**config.mk**
```make
export PLATFORM = asap7
export DESIGN_NAME = pipeline_hazard_unit
export DESIGN_NICKNAME = d
export VERILOG_FILES = /design/src/rtl/pipeline_hazard_unit_pkg.sv /design/src/rtl/pipeline_hazard_unit_fwd_mux.sv /design/src/rtl/pipeline_hazard_unit.sv
export SDC_FILE = /design/constraint.sdc
export NUM_CORES = 1
export LEC_CHECK = 0
export ABC_CLOCK_PERIOD_IN_PS = 277
export CAP_MARGIN = 0
export CORE_MARGIN = 3
export CORE_UTILIZATION = 65
export CORNER = BC
export CTS_CLUSTER_SIZE = 28
export DETAILED_ROUTE_END_ITERATION = 16
export DONT_BUFFER_PORTS = 1
export HOLD_SLACK_MARGIN = 3.0
export PLACE_DENSITY_LB_ADDON = 0.1
export SETUP_SLACK_MARGIN = 30.0
export SYNTH_ARGS = -nofsm -noshare
export SYNTH_HDL_FRONTEND = slang
export SYNTH_SLANG_ARGS = --single-unit
```
**constraint.sdc**
```tcl
# times in ps, capacitances in fF
create_clock -name clk_i -period 277 [get_ports clk_i]
set_clock_uncertainty 5 [all_clocks]
set_input_delay 13.85 -clock clk_i [delete_from_list [all_inputs] [get_ports clk_i]]
set_output_delay 13.85 -clock clk_i [all_outputs]
set_load 10 [all_outputs]
```
**src/rtl/pipeline_hazard_unit_pkg.sv**
```systemverilog
// Shared types and constants for the pipeline hazard controller.
package pipeline_hazard_unit_pkg;

    typedef enum logic [1:0] {
        RUN       = 2'd0,
        LU_STALL  = 2'd1,
        IMEM_WAIT = 2'd2,
        DMEM_WAIT = 2'd3
    } hz_state_e;

    typedef enum logic [1:0] {
        FWD_NONE = 2'd0,
        FWD_MEM  = 2'd1,
        FWD_WB   = 2'd2
    } fwd_sel_e;

    localparam int unsigned RV_X0 = 0;

    // Per-cycle pipeline control bundle driven by the hazard FSM.
    typedef struct packed {
        logic stall_if;
        logic stall_id;
        logic stall_ex;
        logic stall_mem;
        logic flush_id;
        logic flush_ex;
        logic err_timeout;
    } hz_ctrl_t;

endpackage

```
**src/rtl/pipeline_hazard_unit_fwd_mux.sv**
```systemverilog
// One EX operand bypass: picks MEM result, then WB result, then the ID/EX register value.
module pipeline_hazard_unit_fwd_mux
    import pipeline_hazard_unit_pkg::*;
#(
    parameter int unsigned XLEN = 32,
    parameter int unsigned RA_W = 5
) (
    input  logic [RA_W-1:0] rs_i,
    input  logic [RA_W-1:0] mem_rd_i,
    input  logic            mem_we_i,
    input  logic [XLEN-1:0] mem_data_i,
    input  logic [RA_W-1:0] wb_rd_i,
    input  logic            wb_we_i,
    input  logic [XLEN-1:0] wb_data_i,
    input  logic [XLEN-1:0] reg_data_i,
    output logic [XLEN-1:0] op_o
);

    fwd_sel_e sel;
    logic     rs_nz;
    logic     mem_hit;
    logic     wb_hit;

    // x0 is hardwired to zero, so a write targeting it must never be bypassed.
    always_comb begin
        rs_nz   = (rs_i != RA_W'(RV_X0));
        mem_hit = mem_we_i && rs_nz && (mem_rd_i == rs_i);
        wb_hit  = wb_we_i && rs_nz && (wb_rd_i == rs_i);
        sel     = FWD_NONE;
        if (mem_hit) begin
            sel = FWD_MEM;
        end else if (wb_hit) begin
            sel = FWD_WB;
        end
    end

    always_comb begin
        op_o = reg_data_i;
        case (sel)
            FWD_MEM: op_o = mem_data_i;
            FWD_WB:  op_o = wb_data_i;
            default: op_o = reg_data_i;
        endcase
    end

endmodule

```
**src/rtl/pipeline_hazard_unit.sv**
```systemverilog
// Hazard controller for the 5-stage RV32 core: operand forwarding, load-use interlock,
// memory-wait stalls with timeout, redirect flush and a stall-cycle performance counter.
module pipeline_hazard_unit
    import pipeline_hazard_unit_pkg::*;
#(
    parameter int unsigned XLEN        = 32,
    parameter int unsigned RA_W        = 5,
    parameter int unsigned LU_BUBBLES  = 1,
    parameter int unsigned MEM_TIMEOUT = 255,
    parameter int unsigned CNT_W       = 32
) (
    input  logic             clk_i,
    input  logic             rst_ni,
    input  logic [RA_W-1:0]  id_rs1_i,
    input  logic [RA_W-1:0]  id_rs2_i,
    input  logic [RA_W-1:0]  ex_rs1_i,
    input  logic [RA_W-1:0]  ex_rs2_i,
    input  logic [RA_W-1:0]  ex_rd_i,
    input  logic             ex_load_i,
    input  logic             ex_redirect_i,
    input  logic [RA_W-1:0]  mem_rd_i,
    input  logic [RA_W-1:0]  wb_rd_i,
    input  logic             mem_we_i,
    input  logic             wb_we_i,
    input  logic [XLEN-1:0]  mem_data_i,
    input  logic [XLEN-1:0]  wb_data_i,
    input  logic [XLEN-1:0]  ex_opa_i,
    input  logic [XLEN-1:0]  ex_opb_i,
    input  logic             imem_req_i,
    input  logic             imem_valid_i,
    input  logic             dmem_req_i,
    input  logic             dmem_valid_i,
    output logic [XLEN-1:0]  alu_a_o,
    output logic [XLEN-1:0]  alu_b_o,
    output logic             stall_if_o,
    output logic             stall_id_o,
    output logic             stall_ex_o,
    output logic             stall_mem_o,
    output logic             flush_id_o,
    output logic             flush_ex_o,
    output logic             err_timeout_o,
    output logic [CNT_W-1:0] stall_cycles_o
);

    localparam int unsigned BUB_W  = 2;
    localparam int unsigned WAIT_W = (MEM_TIMEOUT < 2) ? 1 : $clog2(MEM_TIMEOUT + 1);

    hz_state_e         state_q, state_d;
    logic [BUB_W-1:0]  bub_q, bub_d;
    logic [WAIT_W-1:0] wait_q, wait_d;
    logic [CNT_W-1:0]  stall_cnt_q;

    logic [XLEN-1:0]   fwd_a, fwd_b;
    hz_ctrl_t          ctrl, ctrl_g;

    logic              lu_hit;
    logic              dmem_wait, imem_wait;
    logic [WAIT_W-1:0] wait_inc, dmem_cnt, imem_cnt;
    logic              dmem_tmo, imem_tmo;

    pipeline_hazard_unit_fwd_mux #(.XLEN(XLEN), .RA_W(RA_W)) u_fwd_a (
        .rs_i       (ex_rs1_i),
        .mem_rd_i   (mem_rd_i),
        .mem_we_i   (mem_we_i),
        .mem_data_i (mem_data_i),
        .wb_rd_i    (wb_rd_i),
        .wb_we_i    (wb_we_i),
        .wb_data_i  (wb_data_i),
        .reg_data_i (ex_opa_i),
        .op_o       (fwd_a)
    );

    pipeline_hazard_unit_fwd_mux #(.XLEN(XLEN), .RA_W(RA_W)) u_fwd_b (
        .rs_i       (ex_rs2_i),
        .mem_rd_i   (mem_rd_i),
        .mem_we_i   (mem_we_i),
        .mem_data_i (mem_data_i),
        .wb_rd_i    (wb_rd_i),
        .wb_we_i    (wb_we_i),
        .wb_data_i  (wb_data_i),
        .reg_data_i (ex_opb_i),
        .op_o       (fwd_b)
    );

    // Hazard detection and wait-age bookkeeping; a wait that continues keeps aging,
    // a fresh wait starts at one (the detecting cycle is the first waiting cycle).
    always_comb begin
        lu_hit    = ex_load_i && (ex_rd_i != RA_W'(RV_X0)) &&
                    ((ex_rd_i == id_rs1_i) || (ex_rd_i == id_rs2_i));
        dmem_wait = dmem_req_i && !dmem_valid_i;
        imem_wait = imem_req_i && !imem_valid_i;
        wait_inc  = (wait_q == '1) ? wait_q : wait_q + WAIT_W'(1);
        dmem_cnt  = (state_q == DMEM_WAIT) ? wait_inc : WAIT_W'(1);
        imem_cnt  = (state_q == IMEM_WAIT) ? wait_inc : WAIT_W'(1);
        dmem_tmo  = (MEM_TIMEOUT != 0) && (32'(dmem_cnt) >= MEM_TIMEOUT);
        imem_tmo  = (MEM_TIMEOUT != 0) && (32'(imem_cnt) >= MEM_TIMEOUT);
    end

    // Next state and stall/flush controls, in priority order: DMEM wait, pending
    // load-use bubbles, redirect, new load-use, IMEM wait.
    always_comb begin
        state_d = state_q;
        bub_d   = bub_q;
        wait_d  = wait_q;
        ctrl    = '0;
        if (dmem_wait) begin
            bub_d = '0;
            if (dmem_tmo) begin
                ctrl.err_timeout = 1'b1;
                state_d          = RUN;
                wait_d           = '0;
            end else begin
                ctrl.stall_if  = 1'b1;
                ctrl.stall_id  = 1'b1;
                ctrl.stall_ex  = 1'b1;
                ctrl.stall_mem = 1'b1;
                state_d        = DMEM_WAIT;
                wait_d         = dmem_cnt;
            end
        end else if (state_q == LU_STALL) begin
            ctrl.stall_if = 1'b1;
            ctrl.stall_id = 1'b1;
            ctrl.flush_ex = 1'b1;
            bub_d         = bub_q - BUB_W'(1);
            if (bub_q <= BUB_W'(1)) begin
                state_d = RUN;
            end
        end else if (ex_redirect_i) begin
            ctrl.flush_id = 1'b1;
            ctrl.flush_ex = 1'b1;
            state_d       = RUN;
        end else if (lu_hit) begin
            ctrl.stall_if = 1'b1;
            ctrl.stall_id = 1'b1;
            ctrl.flush_ex = 1'b1;
            bub_d         = BUB_W'(LU_BUBBLES - 1);
            state_d       = (LU_BUBBLES > 1) ? LU_STALL : RUN;
        end else if (imem_wait) begin
            if (imem_tmo) begin
                ctrl.err_timeout = 1'b1;
                state_d          = RUN;
                wait_d           = '0;
            end else begin
                ctrl.stall_if = 1'b1;
                ctrl.flush_id = 1'b1;
                state_d       = IMEM_WAIT;
                wait_d        = imem_cnt;
            end
        end else begin
            state_d = RUN;
        end
    end

    always_ff @(posedge clk_i or negedge rst_ni) begin
        if (!rst_ni) begin
            state_q <= RUN;
            bub_q   <= '0;
            wait_q  <= '0;
        end else begin
            state_q <= state_d;
            bub_q   <= bub_d;
            wait_q  <= wait_d;
        end
    end

    // Saturating count of fetch-stall cycles.
    always_ff @(posedge clk_i or negedge rst_ni) begin
        if (!rst_ni) begin
            stall_cnt_q <= '0;
        end else if (ctrl.stall_if && (stall_cnt_q != '1)) begin
            stall_cnt_q <= stall_cnt_q + CNT_W'(1);
        end
    end

    always_comb begin
        ctrl_g  = rst_ni ? ctrl : '0;
        alu_a_o = rst_ni ? fwd_a : '0;
        alu_b_o = rst_ni ? fwd_b : '0;
    end

    assign stall_if_o     = ctrl_g.stall_if;
    assign stall_id_o     = ctrl_g.stall_id;
    assign stall_ex_o     = ctrl_g.stall_ex;
    assign stall_mem_o    = ctrl_g.stall_mem;
    assign flush_id_o     = ctrl_g.flush_id;
    assign flush_ex_o     = ctrl_g.flush_ex;
    assign err_timeout_o  = ctrl_g.err_timeout;
    assign stall_cycles_o = stall_cnt_q;

endmodule

```
== Yosys cells after proc, flatten, opt, wreduce, memory -nomap -nowiden ==
Cells that the tools add are included.

* Flip-flop bits (word level): 44
* Bits of input ports: 173
* Output and inout port bits: 103

* Add/sub/neg operators: 3
* Order comparisons: 3
* Eq/ne operators: 20
* Multiplexer cells: 52
* Reduce and logical (&&, ||, !) cells: 23

{| class="wikitable"
|+ Operator list
! kind !! count
|-
| 32-bit one-hot mux with 2 select lines || 2
|-
| 8-bit 2-to-1 mux || 10
|-
| 32-bit 2-to-1 mux || 2
|-
| 2-bit 2-to-1 mux || 22
|-
| 32-bit by 1-bit adder with 32-bit output (second input constant) || 1
|-
| 32-bit inequality test (second input constant) || 1
|-
| 5-bit == test || 6
|-
| 8-bit greater-or-equal comparator (second input constant) || 2
|-
| 5-bit nonzero test || 3
|-
| 1-bit 2-to-1 mux || 14
|-
| 1-bit logical AND || 13
|-
| 8-bit by 1-bit adder with 8-bit output (second input constant) || 1
|-
| 2-bit == test (second input constant) || 4
|-
| 8-bit == test (second input constant) || 1
|-
| 7-bit 2-to-1 mux || 1
|-
| 2-bit by 1-bit == test with 1-bit output (second input constant) || 3
|-
| 4-bit 2-to-1 mux || 1
|-
| 2-bit by 1-bit inequality test with 1-bit output (second input constant) || 2
|-
| 4-bit AND reduction || 1
|-
| 3-bit by 1-bit inequality test with 1-bit output (second input constant) || 1
|-
| 3-bit by 2-bit inequality test with 1-bit output (second input constant) || 1
|-
| 3-bit nonzero test || 1
|-
| 2-bit by 1-bit <= comparator with 1-bit output (second input constant) || 1
|-
| 1-bit logical NOT || 2
|-
| 5 further kinds || 5
|}

== Longest topological paths before layout ==
Gate-level depths: netlist (run 1).

* Depth in word-level cells: 11
* Gate-level depth with buffers: 9
* Gate-level depth less buffers: 7

== Cells and area by module ==
From an unflattened synthesis (run 1), not the netlist that was laid out.

* Cell total of the unflattened synthesis: 694
* Area total of the unflattened synthesis: 87.932 µm²

{| class="wikitable"
|+ Modules (own cells, without submodules)
! module !! instances !! cells an instance !! area each (µm²)
|-
| pipeline_hazard_unit || 1 || 352 || 46.000
|-
| pipeline_hazard_unit_fwd_mux || 2 || 171 || 20.966
|}

== Least setup slack after synthesis (run 1) ==
Ideal clock, no wire load.

* Path type: register to register
* Start point: register stall_cnt_q[0], in the netlist stall_cycles_o[0]
* End point: register stall_cnt_q[26], in the netlist stall_cycles_o[26]
* Library setup time: 16.0 ps
* Data arrival time: 242.6 ps
* Required time: 256.0 ps
* Slack: 13.4 ps
* Stages on the path, launching flop included: 9
* Buffers on the path: 1
* Cells stage by stage: DFFASRHQNx1 > OR4x1 > OR5x1 > BUFx3 > OR4x2 > OR2x6 > NAND2x2 > OR4x1 > XNOR2x1

* Longest elaborated chain between the ends: 2

{| class="wikitable"
|+ Ends and longest elaborated chain
! item !! line !! source
|-
| start, declared || pipeline_hazard_unit.sv:51 || <nowiki>logic [CNT_W-1:0] stall_cnt_q;</nowiki>
|-
| start signal, assigned || pipeline_hazard_unit.sv:171 || <nowiki>stall_cnt_q <= stall_cnt_q + CNT_W'(1);</nowiki>
|-
| branches (longest 2 deep; another with 32-bit by 1-bit adder with 32-bit output) || - ||
|}

Parallel ways; which one is timed is not known.
A chain may end at the register's enable or synchronous reset.

== Worst setup path in the final report (run 1) ==
* Start point: register stall_cnt_q[21], in the netlist stall_cycles_o[21]
* End point: register stall_cnt_q[20], in the netlist stall_cycles_o[20]

* Longest elaborated chain between the ends: 2

{| class="wikitable"
|+ Ends and longest elaborated chain
! item !! line !! source
|-
| 32-bit inequality test || pipeline_hazard_unit.sv:170 || <nowiki>end else if (ctrl.stall_if && (stall_cnt_q != '1)) begin</nowiki>
|-
| 1-bit logical AND || pipeline_hazard_unit.sv:170 ||
|}

Every way passes these cells.

==> results of run 1 <==
flip-flops by register name (all words and copies together), names as in the netlist:
name            flops
state_q             2
stall_cycles_o     32
wait_q              8
bub_q               2
final cells by class:
cell class / instances / area (sq um) / area share
timing repair buffer: 49 / 4.505 / 0.05994
multi-input combinational: 402 / 47.20 / 0.6279
clock inverter: 1 / 0.08748 / 0.001164
inverter: 46 / 2.012 / 0.02677
tie: 44 / 1.925 / 0.02561
clock buffer: 6 / 0.5978 / 0.007953
sequential: 44 / 16.68 / 0.2219
tap: 74 / 2.158 / 0.02871
final timing paths:
path	endpoint	slack (ps)	start
max reg2reg	stall_cycles_o[20]	23	stall_cycles_o[21]
max	stall_cycles_o[20]	23	stall_cycles_o[21]
max in group asynchronous	stall_cycles_o[2]	226	rst_ni
min in group clk_i	state_q[1]	6	ex_redirect_i
min	stall_cycles_o[20]	6	rst_ni
min reg2reg	stall_cycles_o[29]	37	stall_cycles_o[29]
synth_stat cells, types with 13 or more instances:
master,count
XNOR2x2,42
BUFx2,44
AND2x2,42
INVx1,46
DFFASRHQNx1,44
OR3x1,24
AO21x1,13
OA211x2,66
AND3x1,41
AO221x1,63
XNOR2x1,13
OR4x1,24
logic make-up after synthesis:
| family | synth area share |
|---|---|
| AOI/OAI and AO/OA | 0.2995 |
| other | 0.0006305 |
| xor gates and xnor gates | 0.1322 |
| and+or+nand+nor | 0.2436 |
| buffers and inverters | 0.08365 |
| DFF | 0.2404 |
layer usage:
layer,vias up,global-route usage
M7,-,0
M6,0,0
M5,2,0.08963
M4,212,0.1180
M3,780,0.1876
M2,3110,0.1522
M1,2091,-
cell usage in the layout, fill, tap and decap left out, types with 3 or more instances in the layout:
cell | Yosys | final
AND2x2 | 42 | 41
AND3x1 | 41 | 41
AND4x1 | 5 | 4
AND5x1 | 3 | 3
AO21x1 | 13 | 12
AO221x1 | 63 | 63
AOI21x1 | 8 | 8
BUFx2 | 44 | 10
BUFx3 | 2 | 40
BUFx6f | 1 | 3
DFFASRHQNx1 | 44 | 44
INVx1 | 46 | 46
NAND2x1 | 9 | 9
NOR2x1 | 12 | 13
OA211x2 | 66 | 66
OA21x2 | 8 | 8
OAI21x1 | 3 | 3
OR2x2 | 4 | 4
OR3x1 | 24 | 22
OR4x1 | 24 | 24
OR5x1 | 10 | 10
TIEHIx1 | 1 | 44
XNOR2x1 | 13 | 13
XNOR2x2 | 42 | 42
power groups by stage:
| stage | Combinational, mW | Sequential, mW | Clock, mW |
|---|---|---|---|
| 2_1_floorplan | 0.423 | 0.258 | 0 |
| 3_3_place_gp | 0.446 | 0.261 | 0 |
| 3_5_place_dp | 0.447 | 0.262 | 0 |
| 4_1_cts | 0.487 | 0.249 | 0.129 |
| 5_1_grt | 0.508 | 0.253 | 0.135 |
| 6_report | 0.493 | 0.250 | 0.130 |
through the flow:
| step | utilization | power, mW | instances |
|---|---|---|---|
| 2_1_floorplan | - | 0.6813 | 582 |
| 3_3_place_gp | 0.6969 | 0.7063 | 626 |
| 3_5_place_dp | 0.6969 | 0.7091 | 626 |
| 4_1_cts | 0.7273 | 0.8651 | 660 |
| 5_1_grt | 0.7333 | 0.8957 | 666 |
| 6_report | 0.7333 | 0.8721 | 666 |
repair_timing:
item,in CTS,in global routing
hold endpoints to repair,49,0
hold buffers,5,0
cloned,1,1
endpoints found under the setup margin,33,20
gates resized for setup,4,3
setup buffers,21,5
pin swaps,2,9
==> impl_metrics.toml, run 1 <==
[grt]
grt_max_degree = 72
grt_usage = 0.1085
grt-ovfl-total = 0
grt_pass1_wl_microns = 3577
grt_pass1_vias = 5650

[timing]
whs_ps = 5.903
finalSetupViolCount = 0
fin_crit_ps = 254.5
maxSlewHeadroom = 0.5581
drv_slew = 0
max_freq_mhz = 3930
fin_ws_ps = 22.52
fin_crit_sh = 0.9187
rsz0062_at_grt = "yes"
tns_ps = 0
hold_viol_final = 0
tightestPinTransition_ps = 141.4

[critical_path]
start_kind = "flip-flop"
cp_max_fo = 6
crit_buf_inv = 0
cp.required_ps = 303
crit_family = "simple AND/OR/NAND/NOR gates"
path_depth = 7
worst_ep_arrival_time_ps = 280
cp-end-kind = "flip-flop"
cpPeakStageDelay_ps = 51
cp_cell_sequence = "OR4x1 > OR3x2 > OR4x2 > OR2x6 > NAND2x2 > OR3x1 > XNOR2x1"
crit_slowest_cell = "DFFASRHQNx1"
rr_worst_depth = 7
critPathKind = "reg -> reg"

[drt]
wl_microns = 2600
wl_m3_microns = 1054
route.detailed.drc = 0
drtIter0Drc = 410
antenna_left = 0
viasPerCell = 9.302
wl_m2_microns = 531
dr_wl_m4_microns = 633
wl_per_cell_microns = 3.904
firstDrtPassIters = 4
num_vias = 6195

[clock_network]
cts_tree = "built"
clkSinkCount = 44
cts_buffers = 5
root_buffer = "BUFx2"
cts_buffer_depth = 2
clk_latency_ps = 42
cts.htree.levels = 2
path_clk_slew_ps = 32

[synth]
synth_cells = 539
synth_seq_cells = 44
synth_flop_cell = "DFFASRHQNx1"
ys_warn_count = 1
async_flop_share = 1.000
yosys.cell_types.count = 34
synth_largest_area_cell = "DFFASRHQNx1"
yosysSeqAreaShare = 0.2404
synth_area_sq_um = 69.37
synth.avg_cell_area_sq_um = 0.1287
synth.area.top_cells = "DFFASRHQNx1 24%, AO221x1 13%, OA211x2 11%"
synth_top_area_share = 0.2404

[power_and_ir_drop]
cellPowerDensity_nw_per_um2 = 11600
power.internal_mw = 0.4494
peakVddDrop_mv = 10.11
combPwrFrac = 0.565
clockPowerShare = 0.149
p_sw_mw = 0.4227
p_sw_frac = 0.4847
p_leak_nw = 42.42
p_seq_frac = 0.286

[placed_design]
post-dp-hpwl_microns = 2089
post_dp_cell_area_sq_um = 71.43
gp_congestion = 0.5907
port_buffers = 0
dp_slack_ps = 19.01

[floorplanning]
die_h_microns = 16.33
core_area_sq_um = 102.5
start_util = 0.6768
dieArea_sq_um = 266.7
die_w_microns = 16.33
num_rows = 37
num_io_pins = 276

[finish]
fillers = 474
layout.nets = 765
design_area_sq_um = 75.16
antenna_cells = 0
drive_above_1_share = 0.3885
area_delta_synth_final_pct = 8.343

[worst_hold_path]
hp-class = "in -> async"

[flow_run]
max_cap_violations = 0

[status]
status = "complete, no violations"
No activity file was read; power rests on OpenSTA's default activity.
==> inputs of run 2 (changes only) <==
ABC_CLOCK_PERIOD_IN_PS = 220   (was 277)
CORE_MARGIN = not set   (was 3)
CORE_UTILIZATION = 58   (was 65)
clock period = 220 ps   (was 277 ps; I/O delays follow)
==> run 2 against run 1 <==
Compared with the run above:
- the flow now finishes with violations (negative setup slack)
- worst setup slack worse by 63 ps
- clock-buffer cell count is 1 higher
- power is 33% higher
- wire length shrank 21%
- global-route usage rose by 3.2 points
- hold slack got worse by 0.53 ps
- flip-flop and latch count stayed put
- design area increased by 12%
- first-iteration DRC count fell by 37%
- critical path type is now reg -> out
- critical endpoint is now stall_if_o
- largest cell class unchanged
==> impl_metrics.toml, run 2 (synthesis results as in run 1) <==
[timing]
fin_crit_sh = 1.184
drv_slew = 0
maxSlewHeadroom = 0.5811
finalSetupViolCount = 38
fin_ws_ps = -40.50
max_freq_mhz = 3839
whs_ps = 5.369
rsz0062_at_grt = "yes"
hold_viol_final = 0
tightestPinTransition_ps = 134.0
fin_crit_ps = 260.5

[drt]
wl_per_cell_microns = 2.848
wl_m3_microns = 941
wl_microns = 2059
dr_wl_m4_microns = 372
num_vias = 6350
wl_m2_microns = 540
antenna_left = 0
route.detailed.drc = 0
drtIter0Drc = 259
firstDrtPassIters = 5
viasPerCell = 8.783

[finish]
largest_reg_flops = 32
area_delta_synth_final_pct = 20.89
final_cell_mix = "69 x BUFx3, 66 x OA211x2, 63 x AO221x1, 45 x INVx1"
drive_above_1_share = 0.4510
layout.nets = 815
final_common_cell = "BUFx3"
design_area_sq_um = 83.86
antenna_cells = 0

[clock_network]
root_buffer = "BUFx4"
clkSinkCount = 44
cts_buffers = 5
cts_buffer_depth = 2
cts_tree = "built"
path_clk_slew_ps = 18
cts.htree.levels = 2
clk_latency_ps = 43

[critical_path]
cp_max_fo = 6
crit_buf_inv = 2
cpPeakStageDelay_ps = 44
cp.required_ps = 204
crit_slowest_cell = "DFFASRHQNx1"
cp_cell_sequence = "OR4x2 > OR2x2 > OR4x1 > BUFx3 > AO21x2 > BUFx3 > AND2x4"
cp-end-kind = "primary output"
crit_family = "simple AND/OR/NAND/NOR gates"
path_depth = 7
rr_worst_depth = 9
path_common_cell = "BUFx3"
start_kind = "flip-flop"
critPathKind = "reg -> out"
worst_ep_arrival_time_ps = 245

[grt]
grt_usage = 0.1408
grt-ovfl-total = 0
grt_max_degree = 72
grt_pass1_vias = 5894
grt_pass1_wl_microns = 3053

[placed_design]
port_buffers = 0
post-dp-hpwl_microns = 1559
gp_congestion = 0.6293
post_dp_cell_area_sq_um = 76.08

[worst_hold_path]
worstHoldPathCells = 4
hp-class = "in -> reg"

[floorplanning]
dieArea_sq_um = 167.3
num_rows = 40
core_area_sq_um = 117.8
start_util = 0.5889
num_io_pins = 276
die_w_microns = 12.94
die_h_microns = 12.94

[power_and_ir_drop]
p_leak_nw = 52.87
cellPowerDensity_nw_per_um2 = 13850
peakVddDrop_mv = 9.303

[flow_run]
max_cap_violations = 0

[status]
violations = "negative setup slack"
status = "finished with violations"
-- run 2: final timing paths --
path | start | to | slack, ps
worst max-delay path | wait_q[4] | stall_if_o | -41
worst min-delay path | imem_valid_i | state_q[1] | 5
worst max register to register | wait_q[4] | stall_cycles_o[15] | -28
worst min register to register | wait_q[3] | wait_q[3] | 45
max in group asynchronous | rst_ni | stall_cycles_o[29] | 145
min in group asynchronous | rst_ni | stall_cycles_o[27] | 8
-- run 2: stage by stage --
step | total power [mW] | std cells | utilization | setup TNS [ps] | setup slack [ps]
after floorplan | 0.8602 | 582 | - | -970.5 | -43.47
final | 1.161 | 723 | 0.7119 | -818.7 | -40.50
after global placement | 0.9312 | 682 | 0.6458 | -505.8 | -23.23
after detailed placement | 0.9359 | 682 | 0.6458 | -599.3 | -26.47
after CTS | 1.151 | 715 | 0.6981 | -819.7 | -42.84
after global routing | 1.191 | 723 | 0.7119 | -1005 | -46.73
-- run 2: layer usage --
| metal | vias up | GRT usage | part of all wire |
|---|---|---|---|
| M2 | 3213 | 0.2593 | 0.26 |
| M6 | 0 | 0 | 0.00049 |
| M7 | - | 0 | 0 |
| M5 | 4 | 0.06352 | 0.098 |
| M1 | 2194 | - | - |
| M3 | 718 | 0.2809 | 0.46 |
| M4 | 221 | 0.09237 | 0.18 |
-- run 2: what timing repair did --
| action | CTS | global route |
|---|---|---|
| endpoints found under the setup margin | 90 | 93 |
| hold endpoints to repair | 51 | 0 |
| hold buffers | 7 | 0 |
| pin swaps | 74 | 62 |
| setup buffers | 9 | 5 |
| cloned | 9 | 3 |
| resized for setup | 69 | 19 |
-- run 2: power by group --
group,switching (mW),internal [mW]
combinational,0.409,0.260
sequential,0.0270,0.283
clock,0.0985,0.0837
-- run 2: final cells by class --
type	instances	area, sq um
Clock buffer	7	0.7582
Fill cell	568	33.94
Clock inverter	1	0.08748
Sequential cell	44	16.68
Tap cell	80	2.333
Tie cell	44	1.925
Inverter	46	2.027
Timing Repair Buffer	97	10.10
Multi-Input combinational cell	404	49.95
-- run 2: worst reg2reg max path: cells and delay by family, from the launching register on --
family / cells / stage delay [ps]
xor gates and xnor gates: 1 / 21
AOI/OAI and AO/OA: 1 / 13
buffers and inverters: 3 / 50
DFF: 1 / 44
and+or+nand+nor: 4 / 102
